==> src/rtl/mem_arb_pkg.sv <==
// Shared types and constants for the two-port memory arbiter.
// FSM encoding, port identifiers and byte-enable patterns.
package mem_arb_pkg;

  typedef enum logic [1:0] {
    IDLE   = 2'd0,
    ACCESS = 2'd1,
    MERGE  = 2'd2,
    DONE   = 2'd3
  } state_e;

  typedef logic port_t;

  localparam port_t PORT_I = 1'b0;
  localparam port_t PORT_D = 1'b1;

  localparam logic [3:0] BE_NONE = 4'b0000;
  localparam logic [3:0] BE_FULL = 4'b1111;

  localparam int BYTES_PER_WORD = 4;

endpackage

==> src/rtl/mem_byte_merge.sv <==
// Byte-lane merge of new store data over an old word; purely combinational.
// Lanes with be=1 take new_word, the rest keep old_word.
module mem_byte_merge
  import mem_arb_pkg::*;
(
  input  logic [31:0] old_word,
  input  logic [31:0] new_word,
  input  logic [3:0]  be,
  output logic [31:0] merged_word
);

  always_comb begin
    merged_word = old_word;
    for (int n = 0; n < BYTES_PER_WORD; n++) begin
      if (be[n]) begin
        merged_word[8*n +: 8] = new_word[8*n +: 8];
      end
    end
  end

endmodule

==> src/rtl/mem_arbiter.sv <==
// Shares a single-port level-sensitive memory between fetch and load/store ports, one
// transaction in flight (3 cycles, 4 for a sub-word RMW store); requesters hold req until ack.
module mem_arbiter
  import mem_arb_pkg::*;
#(
  parameter int unsigned FIXED_PRIORITY = 0
) (
  input  logic        clk,
  input  logic        reset,

  input  logic        i_req,
  input  logic [31:0] i_addr,
  output logic [31:0] i_rdata,
  output logic        i_ack,

  input  logic        d_req,
  input  logic        d_we,
  input  logic [3:0]  d_be,
  input  logic [31:0] d_addr,
  input  logic [31:0] d_wdata,
  output logic [31:0] d_rdata,
  output logic        d_ack,

  output logic [31:0] mem_address,
  output logic [31:0] mem_data_in,
  output logic        mem_we,
  input  logic [31:0] mem_data_out
);

  state_e      state_q, state_d;
  port_t       port_q, port_d;
  port_t       last_grant_q, last_grant_d;
  logic        we_q, we_d;
  logic [3:0]  be_q, be_d;
  logic [31:0] wdata_q, wdata_d;
  logic [31:0] i_rdata_q, i_rdata_d;
  logic [31:0] d_rdata_q, d_rdata_d;
  logic        i_ack_q, i_ack_d;
  logic        d_ack_q, d_ack_d;
  logic        mem_we_q, mem_we_d;
  logic [31:0] mem_address_q, mem_address_d;
  logic [31:0] mem_data_in_q, mem_data_in_d;

  logic        any_req;
  port_t       grant_port;
  logic        grant_full_store;
  logic        is_partial;
  logic        is_full_store;
  logic [31:0] merged_word;

  // Word addressing only; the low address bits carry no information here.
  logic unused_addr_bits;
  assign unused_addr_bits = ^{i_addr[1:0], d_addr[1:0]};

  assign any_req    = i_req | d_req;
  assign grant_port = (d_req && (!i_req || (FIXED_PRIORITY != 0) || (last_grant_q == PORT_I)))
                      ? PORT_D : PORT_I;
  assign grant_full_store = (grant_port == PORT_D) && d_we && (d_be == BE_FULL);

  assign is_full_store = we_q && (be_q == BE_FULL);
  assign is_partial    = we_q && (be_q != BE_NONE) && (be_q != BE_FULL);

  mem_byte_merge u_merge (
    .old_word    (mem_data_out),
    .new_word    (wdata_q),
    .be          (be_q),
    .merged_word (merged_word)
  );

  always_ff @(posedge clk) begin
    if (reset) begin
      state_q       <= IDLE;
      port_q        <= PORT_I;
      last_grant_q  <= PORT_D;
      we_q          <= 1'b0;
      be_q          <= BE_NONE;
      wdata_q       <= '0;
      i_rdata_q     <= '0;
      d_rdata_q     <= '0;
      i_ack_q       <= 1'b0;
      d_ack_q       <= 1'b0;
      mem_we_q      <= 1'b0;
      mem_address_q <= '0;
      mem_data_in_q <= '0;
    end else begin
      state_q       <= state_d;
      port_q        <= port_d;
      last_grant_q  <= last_grant_d;
      we_q          <= we_d;
      be_q          <= be_d;
      wdata_q       <= wdata_d;
      i_rdata_q     <= i_rdata_d;
      d_rdata_q     <= d_rdata_d;
      i_ack_q       <= i_ack_d;
      d_ack_q       <= d_ack_d;
      mem_we_q      <= mem_we_d;
      mem_address_q <= mem_address_d;
      mem_data_in_q <= mem_data_in_d;
    end
  end

  always_comb begin
    state_d = state_q;
    unique case (state_q)
      IDLE:    if (any_req) state_d = ACCESS;
      ACCESS:  state_d = is_partial ? MERGE : DONE;
      MERGE:   state_d = DONE;
      DONE:    state_d = IDLE;
      default: state_d = IDLE;
    endcase
  end

  always_comb begin
    port_d        = port_q;
    last_grant_d  = last_grant_q;
    we_d          = we_q;
    be_d          = be_q;
    wdata_d       = wdata_q;
    i_rdata_d     = i_rdata_q;
    d_rdata_d     = d_rdata_q;
    i_ack_d       = 1'b0;
    d_ack_d       = 1'b0;
    mem_we_d      = 1'b0;
    mem_address_d = mem_address_q;
    mem_data_in_d = mem_data_in_q;

    unique case (state_q)
      IDLE: begin
        if (any_req) begin
          port_d  = grant_port;
          we_d    = (grant_port == PORT_D) ? d_we : 1'b0;
          be_d    = (grant_port == PORT_D) ? d_be : BE_NONE;
          wdata_d = d_wdata;
          mem_address_d = (grant_port == PORT_D) ? {d_addr[31:2], 2'b00}
                                                 : {i_addr[31:2], 2'b00};
          // A full-word store writes during ACCESS, so its data must be staged now.
          if (grant_full_store) begin
            mem_we_d      = 1'b1;
            mem_data_in_d = d_wdata;
          end
        end
      end
      ACCESS: begin
        if (is_partial) begin
          mem_we_d      = 1'b1;
          mem_data_in_d = merged_word;
        end else begin
          if (!is_full_store) begin
            if (port_q == PORT_I) i_rdata_d = mem_data_out;
            else                  d_rdata_d = mem_data_out;
          end
          if (port_q == PORT_I) i_ack_d = 1'b1;
          else                  d_ack_d = 1'b1;
        end
      end
      MERGE: begin
        if (port_q == PORT_I) i_ack_d = 1'b1;
        else                  d_ack_d = 1'b1;
      end
      DONE: begin
        last_grant_d = port_q;
      end
      default: ;
    endcase
  end

  assign i_rdata     = i_rdata_q;
  assign d_rdata     = d_rdata_q;
  assign i_ack       = i_ack_q;
  assign d_ack       = d_ack_q;
  assign mem_we      = mem_we_q;
  assign mem_address = mem_address_q;
  assign mem_data_in = mem_data_in_q;

endmodule

==> config.mk <==
export PLATFORM = ihp-sg13g2
export DESIGN_NAME = mem_arbiter
export DESIGN_NICKNAME = d
export VERILOG_FILES = /design/src/rtl/mem_arb_pkg.sv /design/src/rtl/mem_byte_merge.sv /design/src/rtl/mem_arbiter.sv
export SDC_FILE = /design/constraint.sdc
export NUM_CORES = 1
export LEC_CHECK = 0
export ABC_CLOCK_PERIOD_IN_PS = 1410
export BUFFER_PORTS_ARGS = -buffer_cell sg13g2_buf_2
export CORE_UTILIZATION = 45
export DETAILED_ROUTE_END_ITERATION = 7
export GPL_TIMING_DRIVEN = 0
export PLACE_DENSITY = 0.73
export SYNTH_ARGS = -nofsm -noshare
export SYNTH_HDL_FRONTEND = slang
export SYNTH_SLANG_ARGS = --single-unit
==> constraint.sdc <==
create_clock -name clk -period 1.41 [get_ports clk]
set_clock_uncertainty 0.2 [all_clocks]
set_input_delay 0.2115 -clock clk [delete_from_list [all_inputs] [get_ports clk]]
set_output_delay 0.2115 -clock clk [all_outputs]
set_load 0.02 [all_outputs]
Word level (Yosys, flattened, before mapping)
Index checks and enable logic that the tools add are counted.
{ "classes": {"eq_ne": 9, "n_mux": 25, "n_bitwise": 5, "reduce_logical": 15} }
{ "ops": {"columns": ["operator", "count"], "rows": [
  ["$mux W32", 4],
  ["$pmux W32 S2", 1],
  ["$mux W8", 4],
  ["$reduce_and A4 Y1", 3],
  ["$mux W1", 10],
  ["$eq A4 B4 Y1 const B", 2],
  ["$pmux W2 S4", 1],
  ["$logic_and A1 B1 Y1", 6],
  ["$ne A2 B2 Y1 const B", 3],
  ["$pmux W1 S2", 3],
  ["$eq A2 B2 Y1 const B", 2],
  ["$mux W4", 1],
  ["$ne A4 B4 Y1 const B", 1],
  ["$not A1 Y1", 4],
  ["$reduce_bool A4 Y1", 1],
  ["$eq A2 B1 Y1 const B", 1],
  ["$logic_not A2 Y1", 1],
  ["$mux W2", 1],
  ["$reduce_and A2 Y1", 1],
  ["$reduce_bool A2 Y1", 1],
  ["$logic_not A1 Y1", 1],
  ["$logic_or A1 B1 Y1", 1],
  ["$or A1 B1 Y1", 1]
]} }
{ "totals": {"regBits": 172, "in_bits": 137, "out_inout_bits": 131} }

Longest topological paths before layout
Gate-level depths: netlist of run 1.
{ "logic_depth": {"word_depth": 9, "mapped_depth": 8, "ltp_nobuf": 4} }

Modules after synthesis
From an unflattened synthesis of run 1, not the netlist that was laid out.
{ "hier_totals": {"hier_cells": 928, "area_unflattened_um2": 16171.6} }
{ "by_module_without_submodules": {"columns": ["mod", "instances", "cells_per_inst", "area_each_um2", "seq_area_each_um2"], "rows": [
  ["mem_arbiter", 1, 892, 15409.5, 8328.1],
  ["mem_byte_merge", 1, 36, 762.0, 0.0]
]} }

Worst setup path before layout of run 1
Ideal clock, no wire load.
{ "synth_timing": {"path_kind": "register -> register", "start": "reg be_q[2]", "end": "reg d_rdata_q[17], in the netlist d_rdata[17]", "setup_time_ps": 122, "arrival_time_ps": 964, "t_required_ps": 1088, "setup_slack_ps": 125, "stages_incl_launch_ff": 8, "path_cell_list": "dfrbpq_1 > buf_4 > and4_1 > a21oi_2 > nand3_1 > buf_4 > buf_16 > mux2_1"} }
{ "synth_via": {"elab_chain_cells": 5} }
{ "synth_rtl": {"columns": ["item", "line", "rtl"], "rows": [
  ["start: declaration", "mem_arbiter.sv:34", "logic [3:0] be_q, be_d;"],
  ["start signal: assignment", "mem_arbiter.sv:76", "be_q <= BE_NONE;"],
  ["start signal: assignment", "mem_arbiter.sv:90", "be_q <= be_d;"],
  ["$reduce_bool A4 Y1", "mem_arbiter.sv:61", "assign is_partial = we_q && (be_q != BE_NONE) && (be_q != BE_FULL);"],
  ["$logic_and A1 B1 Y1 (2 in a row)", "mem_arbiter.sv:61", null],
  ["$not A1 Y1 (no source line)", null, null],
  ["$reduce_and A4 Y1 (no source line) *", null, null],
  ["end signal: assignment", "mem_arbiter.sv:93", "d_rdata_q <= d_rdata_d;"],
  ["end: declaration", "mem_arbiter.sv:37", "logic [31:0] d_rdata_q, d_rdata_d;"]
]} }
Mark *: on every way between the ends. The rest lies on a longest branch, timed or not.
A chain may end at the register's enable or synchronous reset.

Worst setup path after layout of run 1
{ "layout_timing": {"start": "reg be_q[2]", "end": "reg mem_data_in_q[15], in the netlist mem_data_in[15]"} }
{ "layout_via": {"elab_chain_cells": 5} }
{ "layout_rtl": {"columns": ["item", "line", "rtl"], "rows": [
  ["$reduce_bool A4 Y1", "mem_arbiter.sv:61", null],
  ["$logic_and A1 B1 Y1", "mem_arbiter.sv:61", null],
  ["$logic_and A1 B1 Y1 *", "mem_arbiter.sv:61", null],
  ["$ne A2 B2 Y1 (no source line) *", null, null],
  ["$reduce_and A4 Y1 (no source line) *", null, null],
  ["end signal: assignment", "mem_arbiter.sv:98", "mem_data_in_q <= mem_data_in_d;"],
  ["end: declaration", "mem_arbiter.sv:42", "logic [31:0] mem_data_in_q, mem_data_in_d;"]
]} }
Marks and branches as above.

==> impl_metrics.env, run 1 <==
export IMPL_antenna_found_initial=0
export IMPL_worst_slack_ps=-8.84
export IMPL_seq_area_frac_synth_pct=50.8
export IMPL_synthTopCellsByCount="dfrbpq_1 (170), nor2b_1 (131), mux2_1 (129)"
export IMPL_critPathCaptureType="flip-flop"
export IMPL_fin_crit_sh_pct=101
export IMPL_sw_frac_of_total_pct=19.7
export IMPL_critPathMaxFanout=8
export IMPL_power_frac_comb_pct=15.2
export IMPL_grt_pass1_wl_mm=71.0
export IMPL_cp_arrival_ps=1470
export IMPL_synth_seq_cells=170
export IMPL_clock_path_buffers=3
export IMPL_finalHoldViolations=0
export IMPL_synth_top_cell_area_share_pct=50.8
export IMPL_fin_util_pct=70.5
export IMPL_num_fill_cells=1587
export IMPL_yosysWarnings=1
export IMPL_nets=1774
export IMPL_wl_metal2_mm=24.3
export IMPL_die_height_um=226
export IMPL_cp_required_ps=1460
export IMPL_maxCapViolCount=0
export IMPL_vias_per_cell=5.51
export IMPL_crit_type="reg -> reg"
export IMPL_seqPwrFrac_pct=49.4
export IMPL_grt_ovfl_total=0
export IMPL_crit_chain="or4_1 -> and3_1 -> a22oi_1 -> buf_8 -> buf_16 -> buf_16 -> mux2_1"
export IMPL_dpl_cell_count=1430
export IMPL_wl_per_cell_um=29.5
export IMPL_synth_most_common_cell="dfrbpq_1"
export IMPL_fin_crit_ps=1420
export IMPL_setup_violations=3
export IMPL_syn_inst=930
export IMPL_avgSynthCellArea_um2=17.6
export IMPL_max_stage_delay_ps=220
export IMPL_globalplace_congestion=0.625
export IMPL_diodes=0
export IMPL_rows=50
export IMPL_coreArea_um2=36000
export IMPL_rsz0062_at_grt="true"
export IMPL_finalSetupTns_ps=-18.4
export IMPL_synthFlopType="dfrbpq_1"
export IMPL_tritoncts="built"
export IMPL_pwr_share_clk_pct=35.4
export IMPL_worst_setup_path_start_kind="flip-flop"
export IMPL_yosys_area_top_type="dfrbpq_1"
export IMPL_cts_sinks=170
export IMPL_drive_above_1_share_pct=25.7
export IMPL_ys_top_cells_by_area="dfrbpq_1 (51%), mux2_1 (14%), nor2b_1 (7.2%)"
export IMPL_dpl_worst_slack_ps=-579
export IMPL_p_sw_mw=2.80
export IMPL_finalMaxSlewViolations=0
export IMPL_peakVddDrop_mv=8.92
export IMPL_ios=268
export IMPL_fmaxAchievable_ghz=0.705
export IMPL_seqCellArea_um2=8340
export IMPL_cp_slowest_cell="or4_1"
export IMPL_multiInputGateArea_um2=6930
export IMPL_wirelength_mm=48.5
export IMPL_status="complete, but fails checks"
export IMPL_worst_slew_pin_slew_ps=267
export IMPL_route_metal3_wl_mm=20.6
export IMPL_clk_pin_slew_ps=30
export IMPL_clock_latency_ps=370
export IMPL_metal4_wirelength_mm=3.54
export IMPL_track_usage_pct=12.4
export IMPL_vias=9061
export IMPL_num_tap_cells=0
export IMPL_drt_pass1_iter_count=5
export IMPL_cp_common_cell="buf_16"
export IMPL_cts_root_buf="buf_8"
export IMPL_start_util_pct=45.5
export IMPL_htree_levels=5
export IMPL_internal_power_mw=11.4
export IMPL_p_per_area_nw_per_um2=560
export IMPL_drv_fanout=1
export IMPL_violations="max-fanout violations, negative setup slack"
export IMPL_synthesis_area_um2=16400
export IMPL_ys_types=27
export IMPL_fin_cells=1645
export IMPL_io_buffers=259
export IMPL_p_leak_nw=900
export IMPL_grt_pass1_vias=9404
export IMPL_final_cell_area_um2=25400
export IMPL_hold_path_class="in -> reg"
export IMPL_dieArea_um2=51000
export IMPL_drt_drc_violations_left=0
export IMPL_area_delta_synth_final_pct=54.9
export IMPL_die_x_um=226
export IMPL_numCtsBuffers=49
export IMPL_drt_iter0_markers=530
export IMPL_drtAntennaViolNets=0
export IMPL_maxSlewHeadroom_pct=89.4
export IMPL_place_area_um2=20500
export IMPL_dp_hpwl_mm=34.5
export IMPL_grt_max_degree=17
## path summary, 6_finish.rpt
kind / startpoint / endpoint / slack [ps] / cells past startpoint
min reg2reg: wdata_q[26] / wdata_q[26] / 100 / 2
max reg2reg: be_q[2] / mem_data_in[15] / -9 / 7
max: be_q[2] / mem_data_in[15] / -9 / 7
min: d_addr[12] / mem_address[12] / 3 / 4
## state kept, by name, summed over array words and instances, names as in the netlist
signal / flops
last_grant_q: 1
mem_address: 30
mem_data_in: 32
d_rdata: 32
i_ack: 1
mem_we: 1
be_q: 4
port_q: 1
d_ack: 1
we_q: 1
i_rdata: 32
state_q: 2
wdata_q: 32
## repair_timing
item | CTS | global route
pin swaps | 4 | 9
gates cloned | 0 | 0
gates resized for setup | 78 | 56
endpoints found under the setup margin | 139 | 142
hold endpoints to repair | 164 | 0
setup buffers | 8 | 21
hold buffers | 129 | 0
## layout by cell type, fill, tap and decap left out, types with 51 or more instances in the layout
cell	netlist	routed
nor2_1	103	103
dlygate4sd3_1	0	129
dfrbpq_1	170	165
mux2_1	129	129
a21oi_1	66	65
buf_1	40	87
buf_8	5	51
nand2_1	67	66
nor2b_1	131	130
buf_2	20	294
tiehi	1	170
nor3_1	93	85
## stage by stage
step	hold WS, ps	power [mW]
floorplan	56.4	8.09
finish	2.67	14.2
CTS	4.11	14.1
global placement	85.7	8.64
detailed placement	88.0	8.76
global route	6.69	14.7
## power groups by stage
| stage | logic, mW | clock network (mW) | registers (mW) |
|---|---|---|---|
| finish | 2.17 | 5.04 | 7.03 |
| CTS | 2.02 | 5.06 | 7.03 |
| detailed placement | 1.68 | 0 | 7.08 |
| global placement | 1.57 | 0 | 7.07 |
| floorplan | 0.911 | 0 | 7.18 |
| global route | 2.34 | 5.28 | 7.05 |
## critical path, delay by kind of cell, from the launching register on
| kind | cells | cell delay [ps] |
|---|---|---|
| AND/OR/NAND/NOR | 2 | 320 |
| AO/OA/AOI/OAI | 1 | 120 |
| flip-flops | 1 | 190 |
| buffers and inverters | 3 | 280 |
| multiplexers | 1 | 170 |
## logic make-up (layout without fill, tap and decap cells)
logic type	after synthesis	in the layout	synth area share, %
and+or+nand+nor	440	440	23.3
other	2	172	0.0885
buffers and inverters	115	660	7.38
AOI/OAI and AO/OA	74	74	4.18
DFF	170	170	50.8
muxes	129	129	14.3
## layer usage
metal   part of all wire [%]  track usage (%)  up-vias
Metal5                  0.18                0        -
Metal4                   7.3             1.66       12
Metal3                    42             18.7      409
Metal2                    50             30.5     4171
Metal1                     -                -     4469
## layout make-up
cell class                      count  share of cell area (%)
Tie cell                          172                    4.91
Multi-Input combinational cell    643                    27.3
Timing Repair Buffer              488                    23.6
Clock inverter                     10                   0.214
Sequential cell                   170                    32.8
Inverter                           32                   0.686
Clock buffer                       49                    5.92
Buffer                             81                    4.63
Power figures use the tool's default switching activity.
==> run 2, diff against run 1 <==
--- a/config.mk
+++ b/config.mk
@@ -5,6 +5,7 @@
 export SDC_FILE = /design/constraint.sdc
 export NUM_CORES = 1
 export LEC_CHECK = 0
+export ABC_AREA = 1
 export ABC_CLOCK_PERIOD_IN_PS = 1410
 export BUFFER_PORTS_ARGS = -buffer_cell sg13g2_buf_2
 export CORE_UTILIZATION = 45
@@ -13,4 +14,5 @@
 export PLACE_DENSITY = 0.73
 export SYNTH_ARGS = -nofsm -noshare
 export SYNTH_HDL_FRONTEND = slang
+export SYNTH_HIERARCHICAL = 1
 export SYNTH_SLANG_ARGS = --single-unit
==> impl_metrics.env, run 2 <==
export IMPL_coreArea_um2=36400
export IMPL_hold_path_class="in -> reg"
export IMPL_dp_hpwl_mm=35.1
export IMPL_vias_per_cell=5.34
export IMPL_yosysWarnings=4
export IMPL_cp_required_ps=1460
export IMPL_ys_types=26
export IMPL_area_delta_synth_final_pct=54.3
export IMPL_wirelength_mm=49.5
export IMPL_cp_common_cell="buf_16"
export IMPL_violations="max-fanout violations"
export IMPL_syn_inst=1138
export IMPL_power_frac_comb_pct=16.4
export IMPL_p_per_area_nw_per_um2=565
export IMPL_cts_sinks=170
export IMPL_synthTopCellsByCount="nand2_1 (246), dfrbpq_1 (170), inv_1 (134)"
export IMPL_internal_power_mw=11.6
export IMPL_drt_drc_violations_left=0
export IMPL_place_area_um2=20900
export IMPL_cp_arrival_ps=1450
export IMPL_fin_crit_ps=1400
export IMPL_cts_root_buf="buf_8"
export IMPL_critPathMaxFanout=8
export IMPL_status="complete, but fails checks"
export IMPL_ys_top_cells_by_area="dfrbpq_1 (50%), nand2_1 (11%), nor2b_1 (5.7%)"
export IMPL_peakVddDrop_mv=19.1
export IMPL_antenna_found_initial=0
export IMPL_ios=268
export IMPL_drtAntennaViolNets=0
export IMPL_globalplace_congestion=0.609
export IMPL_startpoint="be_q[0]"
export IMPL_diodes=0
export IMPL_dpl_worst_slack_ps=-647
export IMPL_clock_path_buffers=3
export IMPL_io_buffers=260
export IMPL_fin_cells=1870
export IMPL_drv_fanout=1
export IMPL_drive_above_1_share_pct=28.3
export IMPL_finalHoldViolations=0
export IMPL_drt_iter0_markers=694
export IMPL_worst_slew_pin_slew_ps=252
export IMPL_wl_per_cell_um=26.4
export IMPL_finalMaxSlewViolations=0
export IMPL_maxCapViolCount=0
export IMPL_grt_pass1_wl_mm=71.7
export IMPL_cp_slowest_cell="dfrbpq_2"
export IMPL_dpl_cell_count=1643
export IMPL_path_buf_inv=5
export IMPL_avgSynthCellArea_um2=14.7
export IMPL_synth_most_common_cell="nand2_1"
export IMPL_finalSetupTns_ps=0
export IMPL_grt_ovfl_total=0
export IMPL_synth_top_cell_area_share_pct=49.6
export IMPL_layout_commonest_cell="buf_2"
export IMPL_fin_crit_sh_pct=99.3
export IMPL_grt_max_degree=17
export IMPL_numCtsBuffers=49
export IMPL_die_x_um=228
export IMPL_tritoncts="built"
export IMPL_clock_latency_ps=370
export IMPL_worst_slack_ps=9.83
export IMPL_reg2reg_from="be_q[0]"
export IMPL_die_height_um=228
export IMPL_synthFlopType="dfrbpq_1"
export IMPL_fmaxAchievable_ghz=0.714
export IMPL_p_sw_mw=3.05
export IMPL_worst_setup_path_start_kind="flip-flop"
export IMPL_crit_type="reg -> reg"
export IMPL_cpLargestDelayFamily="simple AND/OR/NAND/NOR gates"
export IMPL_pwr_share_clk_pct=34.5
export IMPL_drt_pass1_iter_count=5
export IMPL_start_util_pct=46.1
export IMPL_setup_violations=0
export IMPL_track_usage_pct=12.2
export IMPL_sw_frac_of_total_pct=20.8
export IMPL_hp_start="reset"
export IMPL_critPathCaptureType="flip-flop"
export IMPL_p_leak_nw=901
export IMPL_htree_levels=5
export IMPL_grt_pass1_vias=9994
export IMPL_mostFrequentLayoutCells="buf_2 (296), nand2_1 (232), tiehi (170)"
export IMPL_final_cell_area_um2=25900
export IMPL_synth_seq_cells=170
export IMPL_synthesis_area_um2=16800
export IMPL_rows=50
export IMPL_num_tap_cells=0
export IMPL_clk_pin_slew_ps=30
export IMPL_max_stage_delay_ps=210
export IMPL_vias=9990
export IMPL_maxSlewHeadroom_pct=89.9
export IMPL_yosys_area_top_type="dfrbpq_1"
export IMPL_dieArea_um2=52000
export IMPL_seq_area_frac_synth_pct=49.6
export IMPL_seqPwrFrac_pct=49.1
export IMPL_crit_chain="nand2_2 -> nor2_2 -> buf_1 -> nand2_2 -> nor2b_2 -> buf_8 -> buf_16 -> buf_16 -> buf_16 -> nand3_1 -> nor2b_2"
export IMPL_rsz0062_at_grt="true"
export IMPL_nets=1999
[run 2: changes by cell type in the layout (fill, tap and decap cells not counted), moves of 81 or more]
cell and delta:
nor2_1 -82, nand2_2 +81, inv_1 +101, nor3_1 -81, nand2_1 +166, mux2_1 -129
nand3_1 +88, o21ai_1 +84
[run 2: layer usage]
layer | vias to the layer above | GRT usage, % | wire length [um]
Metal5 | - | 0 | 0
Metal4 | 2 | 0.909 | 3070
Metal3 | 412 | 18.0 | 20200
Metal2 | 4577 | 31.1 | 26200
Metal1 | 4999 | - | -
[run 2: timing repair]
item,CTS,global route
hold endpoints to repair,161,0
pin swaps,6,16
setup buffers,8,30
gates resized for setup,59,102
endpoints found under the setup margin,149,142
hold buffers,133,0
[run 2: per-stage QoR]
stage	hold WS (ps)	power (mW)	utilization [%]
final	34.2	14.6	71.2
after global routing	35.7	15.1	71.2
after global placement	75.6	8.90	56.0
after floorplan	65.4	8.29	-
after CTS	25.3	14.3	68.5
after detailed placement	78.7	9.03	57.5
[run 2: worst paths after layout]
path	cells after the start	slack [ps]	endpoint
max	11	10	d_rdata[29]
min	6	30	i_rdata[28]
max reg2reg	11	10	d_rdata[29]
min reg2reg	2	90	wdata_q[25]
[run 2: worst min-delay path: cells and delay by family]
kind | cells | cell delay [ps]
buffers and inverters | 4 | 280
AND/OR/NAND/NOR | 2 | 80
[run 2: cell type report]
type	instances	area, um2
clock buffer	49	1500
fill	1649	10500
clock inverter	10	54.4
sequential	170	8340
timing repair buffer	505	6080
multi-input combinational	745	6600
buffer	77	1160
inverter	142	913
tie	172	1250
[run 2: cell families (layout without fill, tap and decap cells)]
| group | after synthesis | after routing | synth area share [%] |
|---|---|---|---|
| AOI/OAI and AO/OA | 194 | 194 | 10.6 |
| DFF | 170 | 170 | 49.6 |
| buffers and inverters | 221 | 783 | 11.7 |
| and+or+nand+nor | 551 | 551 | 28.0 |
| other | 2 | 172 | 0.0865 |
[run 2: power by group through the flow]
stage | sequential [mW] | combinational [mW] | clock [mW]
floorplan | 7.34 | 0.946 | 0
global placement | 7.21 | 1.70 | 0
detailed placement | 7.22 | 1.81 | 0
CTS | 7.17 | 2.11 | 5.06
global route | 7.20 | 2.59 | 5.28
finish | 7.17 | 2.40 | 5.04
==> run 3, diff against run 2 <==
--- a/config.mk
+++ b/config.mk
@@ -6,7 +6,7 @@
 export NUM_CORES = 1
 export LEC_CHECK = 0
 export ABC_AREA = 1
-export ABC_CLOCK_PERIOD_IN_PS = 1410
+export ABC_CLOCK_PERIOD_IN_PS = 1800
 export BUFFER_PORTS_ARGS = -buffer_cell sg13g2_buf_2
 export CORE_UTILIZATION = 45
 export DETAILED_ROUTE_END_ITERATION = 7
==> constraint.sdc (replaced) <==
create_clock -name clk -period 1.8 [get_ports clk]
set_clock_uncertainty 0.2 [all_clocks]
set_input_delay 0.27 -clock clk [delete_from_list [all_inputs] [get_ports clk]]
set_output_delay 0.27 -clock clk [all_outputs]
set_load 0.02 [all_outputs]
==> impl_metrics.env, run 3 (synthesis results as in run 2) <==
export IMPL_critPathMaxFanout=8
export IMPL_mostFrequentLayoutCells="buf_2 (287), nand2_1 (245), tiehi (170)"
export IMPL_holdWs_ps=12.7
export IMPL_rr_endpoint="mem_address[21]"
export IMPL_ios=268
export IMPL_finalHoldViolations=0
export IMPL_htree_levels=5
export IMPL_use_metal3_pct=17.7
export IMPL_drt_pass1_iter_count=5
export IMPL_clk_pin_slew_ps=30
export IMPL_vias=9666
export IMPL_crit_type="in -> reg"
export IMPL_cts_root_buf="buf_8"
export IMPL_wl_per_cell_um=25.6
export IMPL_p_leak_nw=941
export IMPL_max_stage_delay_ps=400
export IMPL_grt_pass1_vias=9842
export IMPL_grtUsagemetal4_pct=0.674
export IMPL_hold_depth=4
export IMPL_cts_sinks=170
export IMPL_hp_start="mem_data_out[2]"
export IMPL_drtAntennaViolNets=0
export IMPL_track_usage_pct=11.9
export IMPL_worst_slew_pin_slew_ps=350
export IMPL_dp_hpwl_mm=35.1
export IMPL_status="complete, but fails checks"
export IMPL_setup_violations=0
export IMPL_area_delta_synth_final_pct=46.1
export IMPL_fin_crit_ps=1760
export IMPL_maxCapViolCount=0
export IMPL_violations="max-fanout violations"
export IMPL_grt_pass1_wl_mm=70.3
export IMPL_dieArea_um2=52000
export IMPL_clock_path_buffers=3
export IMPL_diodes=0
export IMPL_globalplace_congestion=0.609
export IMPL_nets=1953
export IMPL_wirelength_mm=46.8
export IMPL_worst_setup_path_start_kind="input port"
export IMPL_die_height_um=228
export IMPL_r2r_slack_ps=80
export IMPL_place_area_um2=20900
export IMPL_layout_commonest_cell="buf_2"
export IMPL_vias_per_cell=5.30
export IMPL_rows=50
export IMPL_antenna_found_initial=0
export IMPL_finalMaxSlewViolations=0
export IMPL_cp_arrival_ps=1810
export IMPL_maxSlewHeadroom_pct=86.1
export IMPL_globalRoutemetal2Util_pct=30.7
export IMPL_drt_drc_violations_left=0
export IMPL_hold_path_class="in -> reg"
export IMPL_gr_max_usage_layer="Metal2"
export IMPL_fin_crit_sh_pct=97.7
export IMPL_reg2reg_depth=8
export IMPL_tritoncts="built"
export IMPL_numCtsBuffers=49
export IMPL_grt_ovfl_total=0
export IMPL_num_tap_cells=0
export IMPL_drv_fanout=1
export IMPL_die_x_um=228
export IMPL_crit_chain="dlygate4sd3_1 -> buf_2 -> inv_4 -> buf_1 -> buf_1 -> o21ai_1 -> a21oi_1 -> dlygate4sd3_1"
export IMPL_peakVddDrop_mv=19.2
export IMPL_cp_required_ps=1850
export IMPL_drive_above_1_share_pct=25.1
export IMPL_rsz0062_at_grt="false"
export IMPL_final_cell_area_um2=24500
export IMPL_grt_max_degree=17
export IMPL_fmaxAchievable_ghz=0.569
export IMPL_drt_iter0_markers=619
export IMPL_coreArea_um2=36400
export IMPL_cp_slowest_cell="dlygate4sd3_1"
export IMPL_post_cts_setup_buffer_count=0
export IMPL_clock_latency_ps=370
export IMPL_start_util_pct=46.1
export IMPL_reg2reg_from="state_q[1]"
export IMPL_holdPathEnd="i_rdata[2]"
export IMPL_critPathCaptureType="flip-flop"
export IMPL_io_buffers=260
export IMPL_p_per_area_nw_per_um2=457
## run 3: report_power, final
| part | internal, mW | switching [mW] | total [mW] |
|---|---|---|---|
| Combinational | 0.734 | 0.910 | 1.64 |
| Clock | 2.65 | 1.28 | 3.93 |
| Sequential | 5.51 | 0.111 | 5.62 |
| Total | 8.90 | 2.30 | 11.2 |
## run 3: how the worst max path moves through the flow
stage / endpoint / slack (ps) / depth (start not counted) / from
final: mem_address[22] / 40 / 8 / reset
after global routing: mem_address[22] / 8 / 8 / reset
after CTS: mem_data_in[11] / 10 / 12 / state_q[0]
after detailed placement: mem_data_in[10] / -290 / 12 / i_req
after global placement: mem_data_in[28] / 240 / 9 / i_req
after floorplan: i_rdata[0] / 580 / 10 / be_q[0]
## run 3: cell type report
| cell class | instances | area [um2] |
|---|---|---|
| Buffer | 79 | 1050 |
| Timing Repair Buffer | 457 | 4940 |
| Multi-Input combinational cell | 745 | 6480 |
| Fill cell | 1775 | 11900 |
| Clock inverter | 10 | 54.4 |
| Sequential cell | 170 | 8330 |
| Tie cell | 172 | 1250 |
| Inverter | 142 | 905 |
| Clock buffer | 49 | 1500 |
## run 3: repair_timing
| item | in CTS | in global routing |
|---|---|---|
| endpoints found under the setup margin | 59 | 63 |
| hold endpoints to repair | 133 | 0 |
| hold buffers | 122 | 0 |
| gates resized for setup | 6 | 15 |
## run 3: metrics by stage
step	std cells	utilization (%)	setup slack, ps	power [mW]	setup TNS, ps
global route	1824	67.4	8.29	11.6	0
finish	1824	67.4	41.7	11.2	0
floorplan	1308	-	585	6.49	0
CTS	1824	67.3	12.1	11.2	0
detailed placement	1643	57.5	-289	7.07	-10620
global placement	1568	56.0	241	6.98	0
## run 3: layer usage
metal	routed length, um	part of all wire [%]	vias to the layer above
Metal1	-	-	4897
Metal2	24300	52	4399
Metal3	19600	42	366
Metal4	2910	6.2	4
Metal5	10	0.021	-
## run 3: worst max-delay path, delay by kind of cell
family                 cells  cell delay, ps
AOI/OAI and AO/OA          2             220
buffers and inverters      6            1320
